<file path="src/rtl/multiplicador_pkg.sv">
// Shared types and constants for the shift-and-add multiplier.
// Used by multiplicador and multiplicador_dp.
package multiplicador_pkg;

    localparam int unsigned MultWidthDef = 32;

    typedef enum logic [1:0] {
        StIdle,
        StBusy,
        StDone
    } state_e;

    function automatic int unsigned cnt_width(input int unsigned n);
        return $clog2(n + 1);
    endfunction

endpackage

</file>
<file path="src/rtl/multiplicador_dp.sv">
// Shift-and-add datapath: multiplicand, multiplier, accumulator and iteration counter.
// Build option MULT_EARLY_EXIT_EN: finish as soon as no multiplier bits remain.
module multiplicador_dp
    import multiplicador_pkg::*;
#(
    parameter int unsigned N = MultWidthDef
) (
    input  logic           clk,
    input  logic           reset,
    input  logic           i_load,
    input  logic           i_step,
    input  logic [N-1:0]   i_a,
    input  logic [N-1:0]   i_b,
    output logic [2*N-1:0] o_acc_next,
    output logic           o_last
);

    localparam int unsigned CW = cnt_width(N);
    localparam logic [CW-1:0] LastCnt = CW'(N - 1);

    logic [2*N-1:0] r_mcand;
    logic [N-1:0]   r_mplier;
    logic [2*N-1:0] r_acc;
    logic [CW-1:0]  r_cnt;

    logic [2*N-1:0] w_acc_next;

    // Accumulator value after the current iteration; becomes the product on the last one.
    assign w_acc_next = r_mplier[0] ? (r_acc + r_mcand) : r_acc;
    assign o_acc_next = w_acc_next;

`ifdef MULT_EARLY_EXIT_EN
    assign o_last = (r_cnt == LastCnt) || ((r_mplier >> 1) == '0);
`else
    assign o_last = (r_cnt == LastCnt);
`endif

    always_ff @(posedge clk) begin
        if (!reset) begin
            r_mcand  <= '0;
            r_mplier <= '0;
            r_acc    <= '0;
            r_cnt    <= '0;
        end else if (i_load) begin
            r_mcand  <= {{N{1'b0}}, i_a};
            r_mplier <= i_b;
            r_acc    <= '0;
            r_cnt    <= '0;
        end else if (i_step) begin
            r_mcand  <= r_mcand << 1;
            r_mplier <= r_mplier >> 1;
            r_acc    <= w_acc_next;
            r_cnt    <= r_cnt + CW'(1);
        end
    end

endmodule

</file>
<file path="src/rtl/multiplicador.sv">
// Sequential unsigned multiplier with valid/done/ack handshake (FSM + result registers).
// Build option MULT_EARLY_EXIT_EN enables data-dependent latency in multiplicador_dp.
module multiplicador
    import multiplicador_pkg::*;
#(
    parameter int unsigned N = MultWidthDef
) (
    input  logic           clk,
    input  logic           reset,
    input  logic [N-1:0]   a,
    input  logic [N-1:0]   b,
    input  logic           valid_data,
    input  logic           ack,
    output logic [2*N-1:0] producto,
    output logic           Done_Flag,
    output logic           ret_ack
);

    state_e         r_state;
    state_e         w_state_next;
    logic [2*N-1:0] r_producto;
    logic           r_done;
    logic           r_ret_ack;

    logic           w_load;
    logic           w_step;
    logic           w_last;
    logic [2*N-1:0] w_acc_next;

    multiplicador_dp #(
        .N (N)
    ) u_dp (
        .clk        (clk),
        .reset      (reset),
        .i_load     (w_load),
        .i_step     (w_step),
        .i_a        (a),
        .i_b        (b),
        .o_acc_next (w_acc_next),
        .o_last     (w_last)
    );

    always_comb begin
        w_state_next = r_state;
        w_load       = 1'b0;
        w_step       = 1'b0;
        case (r_state)
            StIdle: begin
                if (valid_data) begin
                    w_load       = 1'b1;
                    w_state_next = StBusy;
                end
            end
            StBusy: begin
                w_step = 1'b1;
                if (w_last) begin
                    w_state_next = StDone;
                end
            end
            StDone: begin
                if (ack) begin
                    w_state_next = StIdle;
                end
            end
            default: w_state_next = StIdle;
        endcase
    end

    always_ff @(posedge clk) begin
        if (!reset) begin
            r_state    <= StIdle;
            r_producto <= '0;
            r_done     <= 1'b0;
            r_ret_ack  <= 1'b0;
        end else begin
            r_state   <= w_state_next;
            r_ret_ack <= (r_state == StDone) && ack;
            if ((r_state == StBusy) && w_last) begin
                r_producto <= w_acc_next;
                r_done     <= 1'b1;
            end else if ((r_state == StDone) && ack) begin
                r_done <= 1'b0;
            end
        end
    end

    assign producto  = r_producto;
    assign Done_Flag = r_done;
    assign ret_ack   = r_ret_ack;

endmodule

</file>
<file path="config.mk">
export PLATFORM = asap7
export DESIGN_NAME = multiplicador
export DESIGN_NICKNAME = d
export VERILOG_FILES = /design/src/rtl/multiplicador_pkg.sv /design/src/rtl/multiplicador_dp.sv /design/src/rtl/multiplicador.sv
export SDC_FILE = /design/constraint.sdc
export NUM_CORES = 1
export LEC_CHECK = 0
export ABC_AREA = 1
export ABC_CLOCK_PERIOD_IN_PS = 340
export BUFFER_PORTS_ARGS = -buffer_cell BUFx2_ASAP7_75t_R
export CORE_UTILIZATION = 45
export CORNER = TC
export DETAILED_ROUTE_END_ITERATION = 10
export HOLD_SLACK_MARGIN = 8.0
export PLACE_DENSITY = 0.78
export SLEW_MARGIN = 40
export SYNTH_ARGS = -nofsm -noshare
export SYNTH_HDL_FRONTEND = slang
export SYNTH_SLANG_ARGS = --single-unit
</file>
<file path="constraint.sdc">
# times in ps, capacitances in fF
create_clock -name clk -period 340 [get_ports clk]
set_input_delay 51 -clock clk [delete_from_list [all_inputs] [get_ports clk]]
set_output_delay 51 -clock clk [all_outputs]
set_load 3 [all_outputs]
</file>
==> results of run 1 <==
==> power by group through the flow <==
| stage | logic, uW | registers, uW | clock network (uW) |
|---|---|---|---|
| floorplan | 250 | 899 | 0 |
| global placement | 320 | 893 | 0 |
| detailed placement | 324 | 894 | 0 |
| CTS | 339 | 867 | 606 |
| global route | 370 | 864 | 630 |
| finish | 357 | 865 | 601 |
==> synth_stat cells, drive strengths merged, types with 8 or more instances <==
library cell and number:
INV 369, NOR2 320, AOI21 285, DFFHQN 234, AO21 204, NAND2 198
OAI21 170, AND2 144, BUF 119, XOR2 66, AO32 62, XNOR2 62
AO22 32, OA21 32, AND3 9, OR3 8
==> repair_timing <==
action,4_1_cts,5_1_grt
endpoints found under the setup margin,96,129
cloned,0,2
resized for setup,23,21
hold buffers,34,0
pin swaps,108,126
endpoints found under the hold margin,35,0
setup buffers,34,30
==> layout make-up <==
| type | count | area (um^2) | area share |
|---|---|---|---|
| timing repair buffer | 472 | 42.24 | 0.1350 |
| inverter | 369 | 16.87 | 0.05391 |
| tap | 180 | 5.249 | 0.01677 |
| sequential | 234 | 68.29 | 0.2182 |
| clock inverter | 6 | 0.7873 | 0.002516 |
| multi-input combinational | 1618 | 174.8 | 0.5587 |
| clock buffer | 17 | 4.651 | 0.01486 |
==> worst min-delay path by stage <==
stage | startpoint | to | slack, ps | cells past startpoint
2_1_floorplan | ack | ret_ack | 54 | 1
3_3_place_gp | u_dp.r_cnt[1] | u_dp.r_cnt[1] | 65 | 2
3_5_place_dp | Done_Flag | Done_Flag | 66 | 2
4_1_cts | a[29] | u_dp.r_mcand[29] | 12 | 4
5_1_grt | a[7] | u_dp.r_mcand[7] | 11 | 4
6_report | a[7] | u_dp.r_mcand[7] | 15 | 4
==> registers in the layout, summed over array words and instances, names as in the netlist <==
register,flops
u_dp.r_cnt,6
ret_ack,1
r_state,2
u_dp.r_mcand,64
Done_Flag,1
u_dp.r_acc,64
u_dp.r_mplier,32
producto,64
==> per-layer routing <==
metal,vias to the layer above,routed length (um)
M7,-,0
M6,0,2
M5,4,114
M4,96,684
M3,1312,3338
M2,11380,2345
M1,8216,-
==> through the flow <==
| step | cell area (um^2) | hold WS (ps) | cells | power (uW) |
|---|---|---|---|---|
| final | 312.9 | 14.74 | 2896 | 1823 |
| after global routing | 312.9 | 10.67 | 2896 | 1864 |
| after CTS | 307.3 | 11.90 | 2862 | 1812 |
| after detailed placement | 295.7 | 66.34 | 2772 | 1218 |
| after global placement | 295.7 | 65.16 | 2772 | 1213 |
| after floorplan | 268.3 | 53.57 | 2340 | 1149 |
==> worst max-delay path, stage by stage (launching register included) <==
cell and delay [ps]:
DFFHQNx1_ASAP7_75t_R 58, NOR2x1_ASAP7_75t_R 19, FAx1_ASAP7_75t_R 29, INVx1_ASAP7_75t_R 20, NAND2x1_ASAP7_75t_R 24, OAI21x1_ASAP7_75t_R 21
NAND2x1_ASAP7_75t_R 23, BUFx3_ASAP7_75t_R 21, AOI21x1_ASAP7_75t_R 17, AOI21x1_ASAP7_75t_R 26, OAI21x1_ASAP7_75t_R 21, XNOR2x2_ASAP7_75t_R 34
AOI21x1_ASAP7_75t_R 13, AOI21x1_ASAP7_75t_R 16
==> cells by family after synthesis <==
kind of cell	share of synthesized area
AO/OA/AOI/OAI	0.3217
AND/OR/NAND/NOR	0.2448
buffers and inverters	0.09847
flip-flops	0.2543
XOR/XNOR	0.07803
adder cells (fa/ha/maj)	0.002717
==> insert_results.sql, run 1 <==
INSERT INTO impl_metrics (metric_group, metric, value, unit) VALUES
('global_route', 'grt_first_pass_wirelength', '9921', 'um'),
('sta', 'share_of_the_cycle_needed_by_the_critical_path_after_routing', '1.067', ''),
('layout', 'drive_above_1_share', '0.3373', ''),
('route', 'first_iter_violations', '308', ''),
('synth', 'netlist_top_cells_area', 'DFFHQNx1_ASAP7_75t_R, AOI21x1_ASAP7_75t_R, NOR2x1_ASAP7_75t_R, OAI21x1_ASAP7_75t_R, AO21x1_ASAP7_75t_R', ''),
('pwr', 'power_switching', '516.9', 'uW'),
('layout', 'final.fill_count', '2902', ''),
('route', 'post-route-drc-count', '0', ''),
('pwr', 'p_clk_frac', '0.330', ''),
('route', 'drt-pass1-iter-count', '4', ''),
('die', 'die_area', '697.9', 'um^2'),
('placed_design', 'globalplace.congestion', '0.6294', ''),
('global_route', 'track_usage', '0.1080', ''),
('synth', 'synthArstFlopShare', '0', ''),
('layout', 'layout.cells.most_common', 'INVx1_ASAP7_75t_R', ''),
('setup_path', 'regToRegSetupSlack', '-23', 'ps'),
('sta', 'postLayoutSetupSlackWorst', '-22.79', 'ps'),
('sta', 'skew', '9.305', 'ps'),
('status', 'failed_checks', 'setup timing', ''),
('clocking', 'cts.path.max_buffers', '3', ''),
('global_route', 'number_of_global_route_vias_before_repair', '19440', ''),
('setup_path', 'setup.worst_path.end_class', 'register', ''),
('flow_run', 'drv_cap', '0', ''),
('pwr', 'power.internal', '1306', 'uW'),
('sta', 'worst_pin_slew', '167.9', 'ps'),
('placed_design', 'io_buffers', '133', ''),
('global_route', 'global_route.usage.m4', '0.02368', ''),
('synth', 'yosysUniqueCellTypes', '37', ''),
('synth', 'synth.cell_area', '268.3', 'um^2'),
('layout', 'finalNetCount', '2779', ''),
('pwr', 'total_power_density_per_cell_area', '5825', 'nW/um^2'),
('setup_path', 'critical_path_peak_fanout', '3', ''),
('global_route', 'grt_start_max_net_pins', '122', ''),
('clocking', 'clkSlewWorstSetupHoldPaths', '17', 'ps'),
('sta', 'rsz_0062_raised_after_global_routing', 'true', ''),
('clocking', 'cts_tree', 'built', ''),
('global_route', 'use_m2', '0.2528', ''),
('global_route', 'gr-usage-m3', '0.2305', ''),
('synth', 'postSynthAreaPerCell', '0.1147', 'um^2'),
('pwr', 'power.switching_fraction', '0.2836', ''),
('synth', 'ys_warn_count', '1', ''),
('layout', 'final_util', '0.5288', ''),
('route', 'vias', '21010', ''),
('synth', 'synth_top_cell_area_share', '0.2543', ''),
('setup_path', 'critical_path_class', 'register to register', ''),
('die', 'top_level_ports', '134', ''),
('route', 'avgRoutedWirePerCell', '2.239', 'um'),
('setup_path', 'crit_arrival', '431', 'ps'),
('worst_hold_path', 'worstHoldPathType', 'input pin to register', ''),
('die', 'effective_utilization_at_floorplan', '0.4534', ''),
('clocking', 'cts_htree_levels', '1', ''),
('synth', 'yosys_register_bits', '234', ''),
('clocking', 'clk_latency', '88', 'ps'),
('route', 'detail_route.wirelength', '6484', 'um'),
('status', 'run_status', 'finished, violations left', ''),
('pwr', 'seq_power_share', '0.475', ''),
('synth', 'synth_fp_nets', '2409', ''),
('setup_path', 'setup.worst_path.start', 'u_dp.r_mcand[0]', ''),
('sta', 'achievable-frequency', '2756', 'MHz'),
('synth', 'ys_seq_area_frac', '0.2543', ''),
('sta', 'max_slew_margin', '0.4753', ''),
('sta', 'final-setup-viol-count', '100', ''),
('setup_path', 'worstReg2RegEnd', 'u_dp.r_acc[36]', ''),
('layout', 'commonest_cells_after_routing_fill_and_taps_aside', 'INVx1_ASAP7_75t_R, AOI21x1_ASAP7_75t_R, NOR2x1_ASAP7_75t_R', ''),
('sta', 'timing_hold_violations_final', '0', ''),
('placed_design', 'placement_setup_slack', '-25.75', 'ps'),
('global_route', 'globalRoute.totalOverflow', '0', ''),
('setup_path', 'worst_r2r_path_depth', '13', ''),
('route', 'via_per_inst', '7.255', ''),
('setup_path', 'critPathCapture', 'u_dp.r_acc[36]', ''),
('die', 'die_width', '26.42', 'um');
Note: power is estimated with default switching activity, not from simulation.
==> inputs of run 2 (changes only) <==
- ABC_AREA: 1 -> 0
==> run 2 against run 1 <==
Flip-flop and latch count is the same. Power grew 12%. The run still ends with setup timing unresolved. Clock power up 23%. Sequential share of layout area decreased by 0.067 points. Cell count decreased by 4.9%. Critical path type unchanged. Via count increased by 3.7%. First-iteration DRC count rose by 86%. Critical endpoint is now u_dp.r_acc[42]. Core utilization grew 1.4 points. Global-route usage increased by 0.87 points. Largest power group unchanged. Hold slack worse by 1.3 ps.
==> insert_results.sql, run 2 <==
INSERT INTO impl_metrics (metric_group, metric, value, unit) VALUES
('clocking', 'cts.path.max_buffers', '3', ''),
('global_route', 'grt_start_max_net_pins', '73', ''),
('die', 'top_level_ports', '134', ''),
('pwr', 'power_switching', '556.5', 'uW'),
('clocking', 'root_buffer', 'BUFx8_ASAP7_75t_R', ''),
('synth', 'ys_warn_count', '1', ''),
('route', 'detail_route.wirelength', '6755', 'um'),
('pwr', 'p_clk_frac', '0.360', ''),
('sta', 'achievable-frequency', '2094', 'MHz'),
('synth', 'synthArstFlopShare', '0', ''),
('layout', 'layout.cells.most_common', 'BUFx3_ASAP7_75t_R', ''),
('sta', 'final-setup-viol-count', '118', ''),
('sta', 'timing_hold_violations_final', '0', ''),
('synth', 'synth_fp_nets', '2208', ''),
('setup_path', 'setup.worst_path.end_class', 'register', ''),
('pwr', 'design_power_total', '2048', 'uW'),
('die', 'effective_utilization_at_floorplan', '0.4532', ''),
('sta', 'share_of_the_cycle_needed_by_the_critical_path_after_routing', '1.405', ''),
('layout', 'final_util', '0.5426', ''),
('pwr', 'p_leak', '0.3436', 'uW'),
('pwr', 'combPwrFrac', '0.210', ''),
('setup_path', 'crit_arrival', '550', 'ps'),
('global_route', 'track_usage', '0.1167', ''),
('sta', 'fin_crit', '477.6', 'ps'),
('global_route', 'number_of_global_route_vias_before_repair', '19830', ''),
('layout', 'final.fill_count', '2735', ''),
('pwr', 'seq_power_share', '0.430', ''),
('die', 'die_area', '683.4', 'um^2'),
('synth', 'postSynthAreaPerCell', '0.1226', 'um^2'),
('sta', 'worst_pin_slew', '138.3', 'ps'),
('synth', 'yosysUniqueCellTypes', '45', ''),
('route', 'route.antenna.remaining_nets', '0', ''),
('synth', 'yosysTopAreaCell', 'DFFHQNx1_ASAP7_75t_R', ''),
('status', 'failed_checks', 'setup timing', ''),
('route', 'vias', '21790', ''),
('synth', 'ys_seq_area_frac', '0.2602', ''),
('worst_hold_path', 'worstHoldPathType', 'input pin to register', ''),
('placed_design', 'io_buffers', '133', ''),
('pwr', 'power.internal', '1491', 'uW'),
('global_route', 'globalRoute.totalOverflow', '0', ''),
('sta', 'maxSlewViolCount', '0', ''),
('synth', 'synth_most_common_cell', 'INVx1_ASAP7_75t_R', ''),
('die', 'core_region_area', '578.7', 'um^2'),
('route', 'avgRoutedWirePerCell', '2.453', 'um'),
('placed_design', 'detailed_place_hpwl', '5187', 'um'),
('route', 'first_iter_violations', '573', ''),
('layout', 'area_delta_synth_final', '19.73', '%'),
('route', 'post-route-drc-count', '0', ''),
('setup_path', 'critical_path_class', 'register to register', ''),
('clocking', 'tritoncts.num_buffers', '16', ''),
('global_route', 'grt_first_pass_wirelength', '10300', 'um'),
('setup_path', 'critical_path_required', '413', 'ps'),
('layout', 'finalNetCount', '2635', ''),
('route', 'via_per_inst', '7.911', ''),
('clocking', 'cts_tree', 'built', ''),
('clocking', 'cts_htree_levels', '1', ''),
('die', 'die_height', '26.14', 'um'),
('layout', 'commonest_cells_after_routing_fill_and_taps_aside', 'BUFx3_ASAP7_75t_R, INVx1_ASAP7_75t_R, DFFHQNx1_ASAP7_75t_R', ''),
('synth', 'postSynthCellCount', '2139', ''),
('pwr', 'power.switching_fraction', '0.2717', ''),
('placed_design', 'globalplace.congestion', '0.6262', ''),
('sta', 'skew', '10.05', 'ps'),
('clocking', 'clk_latency', '90', 'ps'),
('sta', 'final.setup.tns', '-11503', 'ps'),
('synth', 'yosys_register_bits', '234', ''),
('layout', 'drive_above_1_share', '0.5035', ''),
('synth', 'synth_top_cell_area_share', '0.2602', ''),
('clocking', 'clkSlewWorstSetupHoldPaths', '16', 'ps'),
('layout', 'antenna_cells', '0', ''),
('die', 'die_width', '26.14', 'um'),
('sta', 'rsz_0062_raised_after_global_routing', 'true', ''),
('flow_run', 'drv_cap', '0', ''),
('synth', 'synth.cells.most_frequent', 'INVx1_ASAP7_75t_R, DFFHQNx1_ASAP7_75t_R, BUFx2_ASAP7_75t_R', ''),
('pwr', 'ir_worst_vdd', '4.011', 'mV'),
('status', 'run_status', 'finished, violations left', ''),
('route', 'drt-pass1-iter-count', '4', ''),
('pwr', 'total_power_density_per_cell_area', '6523', 'nW/um^2'),
('placed_design', 'placement_setup_slack', '-143.3', 'ps'),
('synth', 'yosys_most_used_dff', 'DFFHQNx1_ASAP7_75t_R', ''),
('synth', 'netlist_top_cells_area', 'DFFHQNx1_ASAP7_75t_R, XNOR2x2_ASAP7_75t_R, BUFx2_ASAP7_75t_R, XOR2x2_ASAP7_75t_R, AND2x2_ASAP7_75t_R', ''),
('sta', 'postLayoutSetupSlackWorst', '-137.6', 'ps'),
('setup_path', 'kind_of_start_point_of_the_critical_path', 'register', ''),
('setup_path', 'critical_path_peak_fanout', '3', ''),
('die', 'rows', '89', ''),
('synth', 'synth.cell_area', '262.3', 'um^2'),
('clocking', 'clock-sinks', '234', ''),
('sta', 'max_slew_margin', '0.5680', '');
## run 2: what timing repair did
action	CTS	global route
hold buffers	46	0
setup endpoints to repair	118	119
pin swaps	105	59
setup buffers	14	11
resized for setup	27	10
endpoints found under the hold margin	45	0
## run 2: area by class of cell
| cell class | instances | area, um^2 | area share |
|---|---|---|---|
| clock buffers | 26 | 6.780 | 0.02159 |
| clock inverters | 2 | 0.4520 | 0.001439 |
| inverters | 241 | 10.59 | 0.03371 |
| multi-input cells | 1474 | 171.0 | 0.5445 |
| flip-flops and latches | 234 | 68.32 | 0.2176 |
| well taps | 178 | 5.190 | 0.01653 |
| repair buffers | 599 | 51.72 | 0.1647 |
## run 2: per-stage QoR
| step | hold slack, ps | instances | area (um^2) |
|---|---|---|---|
| global route | 10.47 | 2754 | 314.0 |
| detailed placement | 52.39 | 2662 | 300.3 |
| CTS | 10.33 | 2749 | 313.2 |
| floorplan | 50.46 | 2139 | 262.8 |
| global placement | 52.28 | 2662 | 300.3 |
| finish | 13.47 | 2754 | 314.0 |
## run 2: power by group through the flow
stage	registers [uW]	clock network, uW	logic, uW
6_report	880	737	431
3_5_place_dp	907	0	411
2_1_floorplan	897	0	307
5_1_grt	880	765	446
4_1_cts	882	739	426
3_3_place_gp	906	0	406
## run 2: path summary, 6_finish.rpt
path         cells after the start  slack, ps          start         endpoint
max                             13       -138  u_dp.r_acc[0]   u_dp.r_acc[42]
max reg2reg                     13       -138  u_dp.r_acc[0]   u_dp.r_acc[42]
min                              4         13           a[1]  u_dp.r_mcand[1]
min reg2reg                      1         52   producto[25]     producto[25]
## run 2: cell families (layout without fill, tap and decap cells)
| kind of cell | count (synthesis) | in the layout | share of synthesized area |
|---|---|---|---|
| and+or+nand+nor | 669 | 669 | 0.2342 |
| AOI/OAI and AO/OA | 583 | 583 | 0.2788 |
| buffers and inverters | 431 | 868 | 0.09373 |
| DFF | 234 | 234 | 0.2602 |
| xor gates and xnor gates | 195 | 195 | 0.1194 |
| adders and majority gates | 27 | 27 | 0.01379 |
## run 2: metal layers
metal	routed length, um	global-route usage	vias up
M5	153	0.01794	4
M7	0	0	-
M2	2391	0.2699	11770
M6	2	0	0
M1	-	-	8320
M3	3342	0.2461	1548
M4	865	0.03022	150
## run 2: worst max-delay path, cell delays in order, from the launching register on
cell and delay [ps]:
DFFHQNx1_ASAP7_75t_R 63, NOR2x2_ASAP7_75t_R 16, FAx1_ASAP7_75t_R 27, OA211x2_ASAP7_75t_R 48
OR5x2_ASAP7_75t_R 54, BUFx3_ASAP7_75t_R 25, AOI211x1_ASAP7_75t_R 18, OA21x2_ASAP7_75t_R 31
OR3x1_ASAP7_75t_R 27, AO221x1_ASAP7_75t_R 33, XNOR2x2_ASAP7_75t_R 37, OR3x1_ASAP7_75t_R 31
XOR2x2_ASAP7_75t_R 34, AND2x2_ASAP7_75t_R 19
==> inputs of run 3 (changes only) <==
- CELL_PAD_IN_SITES_DETAIL_PLACEMENT: not set -> 0
- CELL_PAD_IN_SITES_GLOBAL_PLACEMENT: not set -> 1
- CORE_UTILIZATION: 45 -> 44
- PLACE_DENSITY: 0.78 -> 0.9
==> run 3 against run 2 <==
The run still ends with setup timing unresolved. Sequential power about the same. Power decreased by 0.83%. Core utilization decreased by 1.4 points. Final area decreased by 0.37%. Highest routed layer is now M5.
==> insert_results.sql, run 3 (synthesized netlist as in run 2, its figures left out) <==
INSERT INTO impl_metrics (metric_group, metric, value, unit) VALUES
('status', 'run_status', 'finished, violations left', ''),
('status', 'failed_checks', 'setup timing', ''),
('global_route', 'grt_first_pass_wirelength', '10280', 'um'),
('die', 'die_height', '26.41', 'um'),
('route', 'drt-pass1-iter-count', '4', ''),
('setup_path', 'worst_r2r_path_depth', '12', ''),
('sta', 'skew', '13.00', 'ps'),
('clocking', 'cts_htree_levels', '1', ''),
('flow_run', 'drv_cap', '0', ''),
('die', 'top_level_ports', '134', ''),
('pwr', 'design_power_total', '2031', 'uW'),
('pwr', 'total_power_density_per_cell_area', '6492', 'nW/um^2'),
('layout', 'layout.cells.most_common', 'BUFx3_ASAP7_75t_R', ''),
('worst_hold_path', 'hold_endpoint', 'u_dp.r_mcand[23]', ''),
('layout', 'fin_cells', '2753', ''),
('sta', 'postLayoutSetupSlackWorst', '-142.6', 'ps'),
('clocking', 'cts_tree', 'built', ''),
('sta', 'achievable-frequency', '2072', 'MHz'),
('route', 'first_iter_violations', '491', ''),
('layout', 'finalNetCount', '2632', ''),
('placed_design', 'detailed_place_hpwl', '5221', 'um'),
('die', 'die_width', '26.41', 'um'),
('setup_path', 'regToRegSetupSlack', '-143', 'ps'),
('sta', 'rsz_0062_raised_after_global_routing', 'true', ''),
('setup_path', 'critical_path_class', 'register to register', ''),
('route', 'vias', '21870', ''),
('layout', 'final_util', '0.5287', ''),
('sta', 'final-setup-viol-count', '120', ''),
('clocking', 'tritoncts.num_buffers', '16', ''),
('layout', 'area_delta_synth_final', '19.29', '%'),
('placed_design', 'place_area', '299.6', 'um^2'),
('die', 'core_region_area', '591.8', 'um^2'),
('setup_path', 'r2r-start', 'u_dp.r_acc[0]', ''),
('setup_path', 'crit_arrival', '561', 'ps'),
('layout', 'antenna_cells', '0', ''),
('clocking', 'clkSlewWorstSetupHoldPaths', '18', 'ps'),
('route', 'post-route-drc-count', '0', ''),
('worst_hold_path', 'hold_depth', '5', ''),
('placed_design', 'post-place-cells', '2659', ''),
('setup_path', 'worstReg2RegEnd', 'u_dp.r_acc[52]', ''),
('global_route', 'track_usage', '0.1125', ''),
('layout', 'fin_area', '312.9', 'um^2'),
('sta', 'share_of_the_cycle_needed_by_the_critical_path_after_routing', '1.419', ''),
('setup_path', 'critical_path_peak_fanout', '5', ''),
('route', 'detail_route.wirelength', '6759', 'um'),
('global_route', 'globalRoute.totalOverflow', '0', ''),
('route', 'via_per_inst', '7.944', ''),
('sta', 'max_slew_margin', '0.5363', ''),
('layout', 'drive_above_1_share', '0.5006', ''),
('sta', 'worst_pin_slew', '148.4', 'ps'),
('die', 'effective_utilization_at_floorplan', '0.4432', ''),
('sta', 'fin_crit', '482.6', 'ps'),
('route', 'route.antenna.remaining_nets', '0', ''),
('clocking', 'clk_latency', '93', 'ps'),
('clocking', 'cts.path.max_buffers', '3', ''),
('worst_hold_path', 'worstHoldStart', 'a[23]', ''),
('placed_design', 'globalplace.congestion', '0.6167', ''),
('die', 'rows', '90', ''),
('layout', 'commonest_cells_after_routing_fill_and_taps_aside', 'BUFx3_ASAP7_75t_R, INVx1_ASAP7_75t_R, DFFHQNx1_ASAP7_75t_R', ''),
('setup_path', 'setup.worst_path.end_class', 'register', ''),
('setup_path', 'critical_path_required', '419', 'ps'),
('setup_path', 'kind_of_start_point_of_the_critical_path', 'register', ''),
('sta', 'hold_slack', '12.13', 'ps'),
('sta', 'maxSlewViolCount', '0', ''),
('clocking', 'root_buffer', 'BUFx8_ASAP7_75t_R', ''),
('die', 'die_area', '697.7', 'um^2'),
('route', 'avgRoutedWirePerCell', '2.455', 'um'),
('clocking', 'clock-sinks', '234', ''),
('worst_hold_path', 'worstHoldPathType', 'input pin to register', ''),
('placed_design', 'io_buffers', '133', ''),
('pwr', 'ir_worst_vdd', '3.432', 'mV'),
('global_route', 'number_of_global_route_vias_before_repair', '19440', ''),
('layout', 'final.fill_count', '2865', ''),
('sta', 'timing_hold_violations_final', '0', ''),
('global_route', 'grt_start_max_net_pins', '70', ''),
('pwr', 'p_leak', '0.3410', 'uW');
## run 3: cell count changes in the layout (fill, tap and decap cells not counted), moves of 2 or more
| cell | previous run | this run |
|---|---|---|
| NAND2x2_ASAP7_75t_R | 12 | 7 |
| DFFHQNx1_ASAP7_75t_R | 228 | 230 |
| BUFx6f_ASAP7_75t_R | 29 | 22 |
| BUFx10_ASAP7_75t_R | 7 | 4 |
| DFFHQNx2_ASAP7_75t_R | 6 | 4 |
| INVx3_ASAP7_75t_R | 0 | 2 |
| BUFx3_ASAP7_75t_R | 389 | 392 |
| NAND2x1_ASAP7_75t_R | 90 | 95 |
## run 3: how the worst max path moves through the flow
stage | end | startpoint | slack [ps]
final | u_dp.r_acc[52] | u_dp.r_acc[0] | -143
after global routing | producto[54] | u_dp.r_acc[0] | -150
after CTS | u_dp.r_acc[52] | u_dp.r_acc[0] | -145
after detailed placement | producto[60] | u_dp.r_acc[1] | -155
after global placement | producto[60] | u_dp.r_acc[1] | -148
after floorplan | producto[60] | u_dp.r_acc[0] | -144
## run 3: power breakdown
group	internal [uW]	total, uW	switching (uW)
Combinational	214	428	214
Clock	399	723	324
Sequential	854	880	26.0
## run 3: critical path: stages (launching register included)
cell and delay [ps]:
DFFHQNx1_ASAP7_75t_R 62, NOR2x2_ASAP7_75t_R 17, FAx1_ASAP7_75t_R 28, OA211x2_ASAP7_75t_R 50, OR5x2_ASAP7_75t_R 59, AO21x2_ASAP7_75t_R 36
AO211x2_ASAP7_75t_R 24, OA211x2_ASAP7_75t_R 42, OAI21x1_ASAP7_75t_R 19, AO221x1_ASAP7_75t_R 34, XNOR2x2_ASAP7_75t_R 44, AND5x1_ASAP7_75t_R 25
OR3x1_ASAP7_75t_R 28
## run 3: layout make-up
type / count / area [um^2] / share of cell area
multi-input cells: 1474 / 170.6 / 0.5454
flip-flops and latches: 234 / 68.29 / 0.2183
repair buffers: 596 / 51.07 / 0.1632
inverters: 241 / 10.59 / 0.03383
clock buffers: 23 / 6.284 / 0.02009
well taps: 180 / 5.249 / 0.01678
clock inverters: 5 / 0.7436 / 0.002377
## run 3: what timing repair did
item / 4_1_cts / 5_1_grt
endpoints found under the setup margin: 118 / 131
endpoints found under the hold margin: 46 / 1
gates resized for setup: 21 / 9
setup buffers: 18 / 5
hold buffers: 45 / 1
pin swaps: 110 / 54
## run 3: through the flow
step                setup TNS (ps)  setup WS, ps
finish                      -11778        -142.6
global route                -12625        -150.2
CTS                         -11754        -145.2
detailed placement          -11906        -155.1
global placement            -11433        -148.5
floorplan                    -8238        -144.5
## run 3: routing by layer
| layer | GRT usage | routed length (um) |
|---|---|---|
| M4 | 0.02500 | 780 |
| M5 | 0.01261 | 105 |
| M2 | 0.2662 | 2500 |
| M3 | 0.2384 | 3373 |
| M7 | 0 | 0 |
| M6 | 0 | 0 |
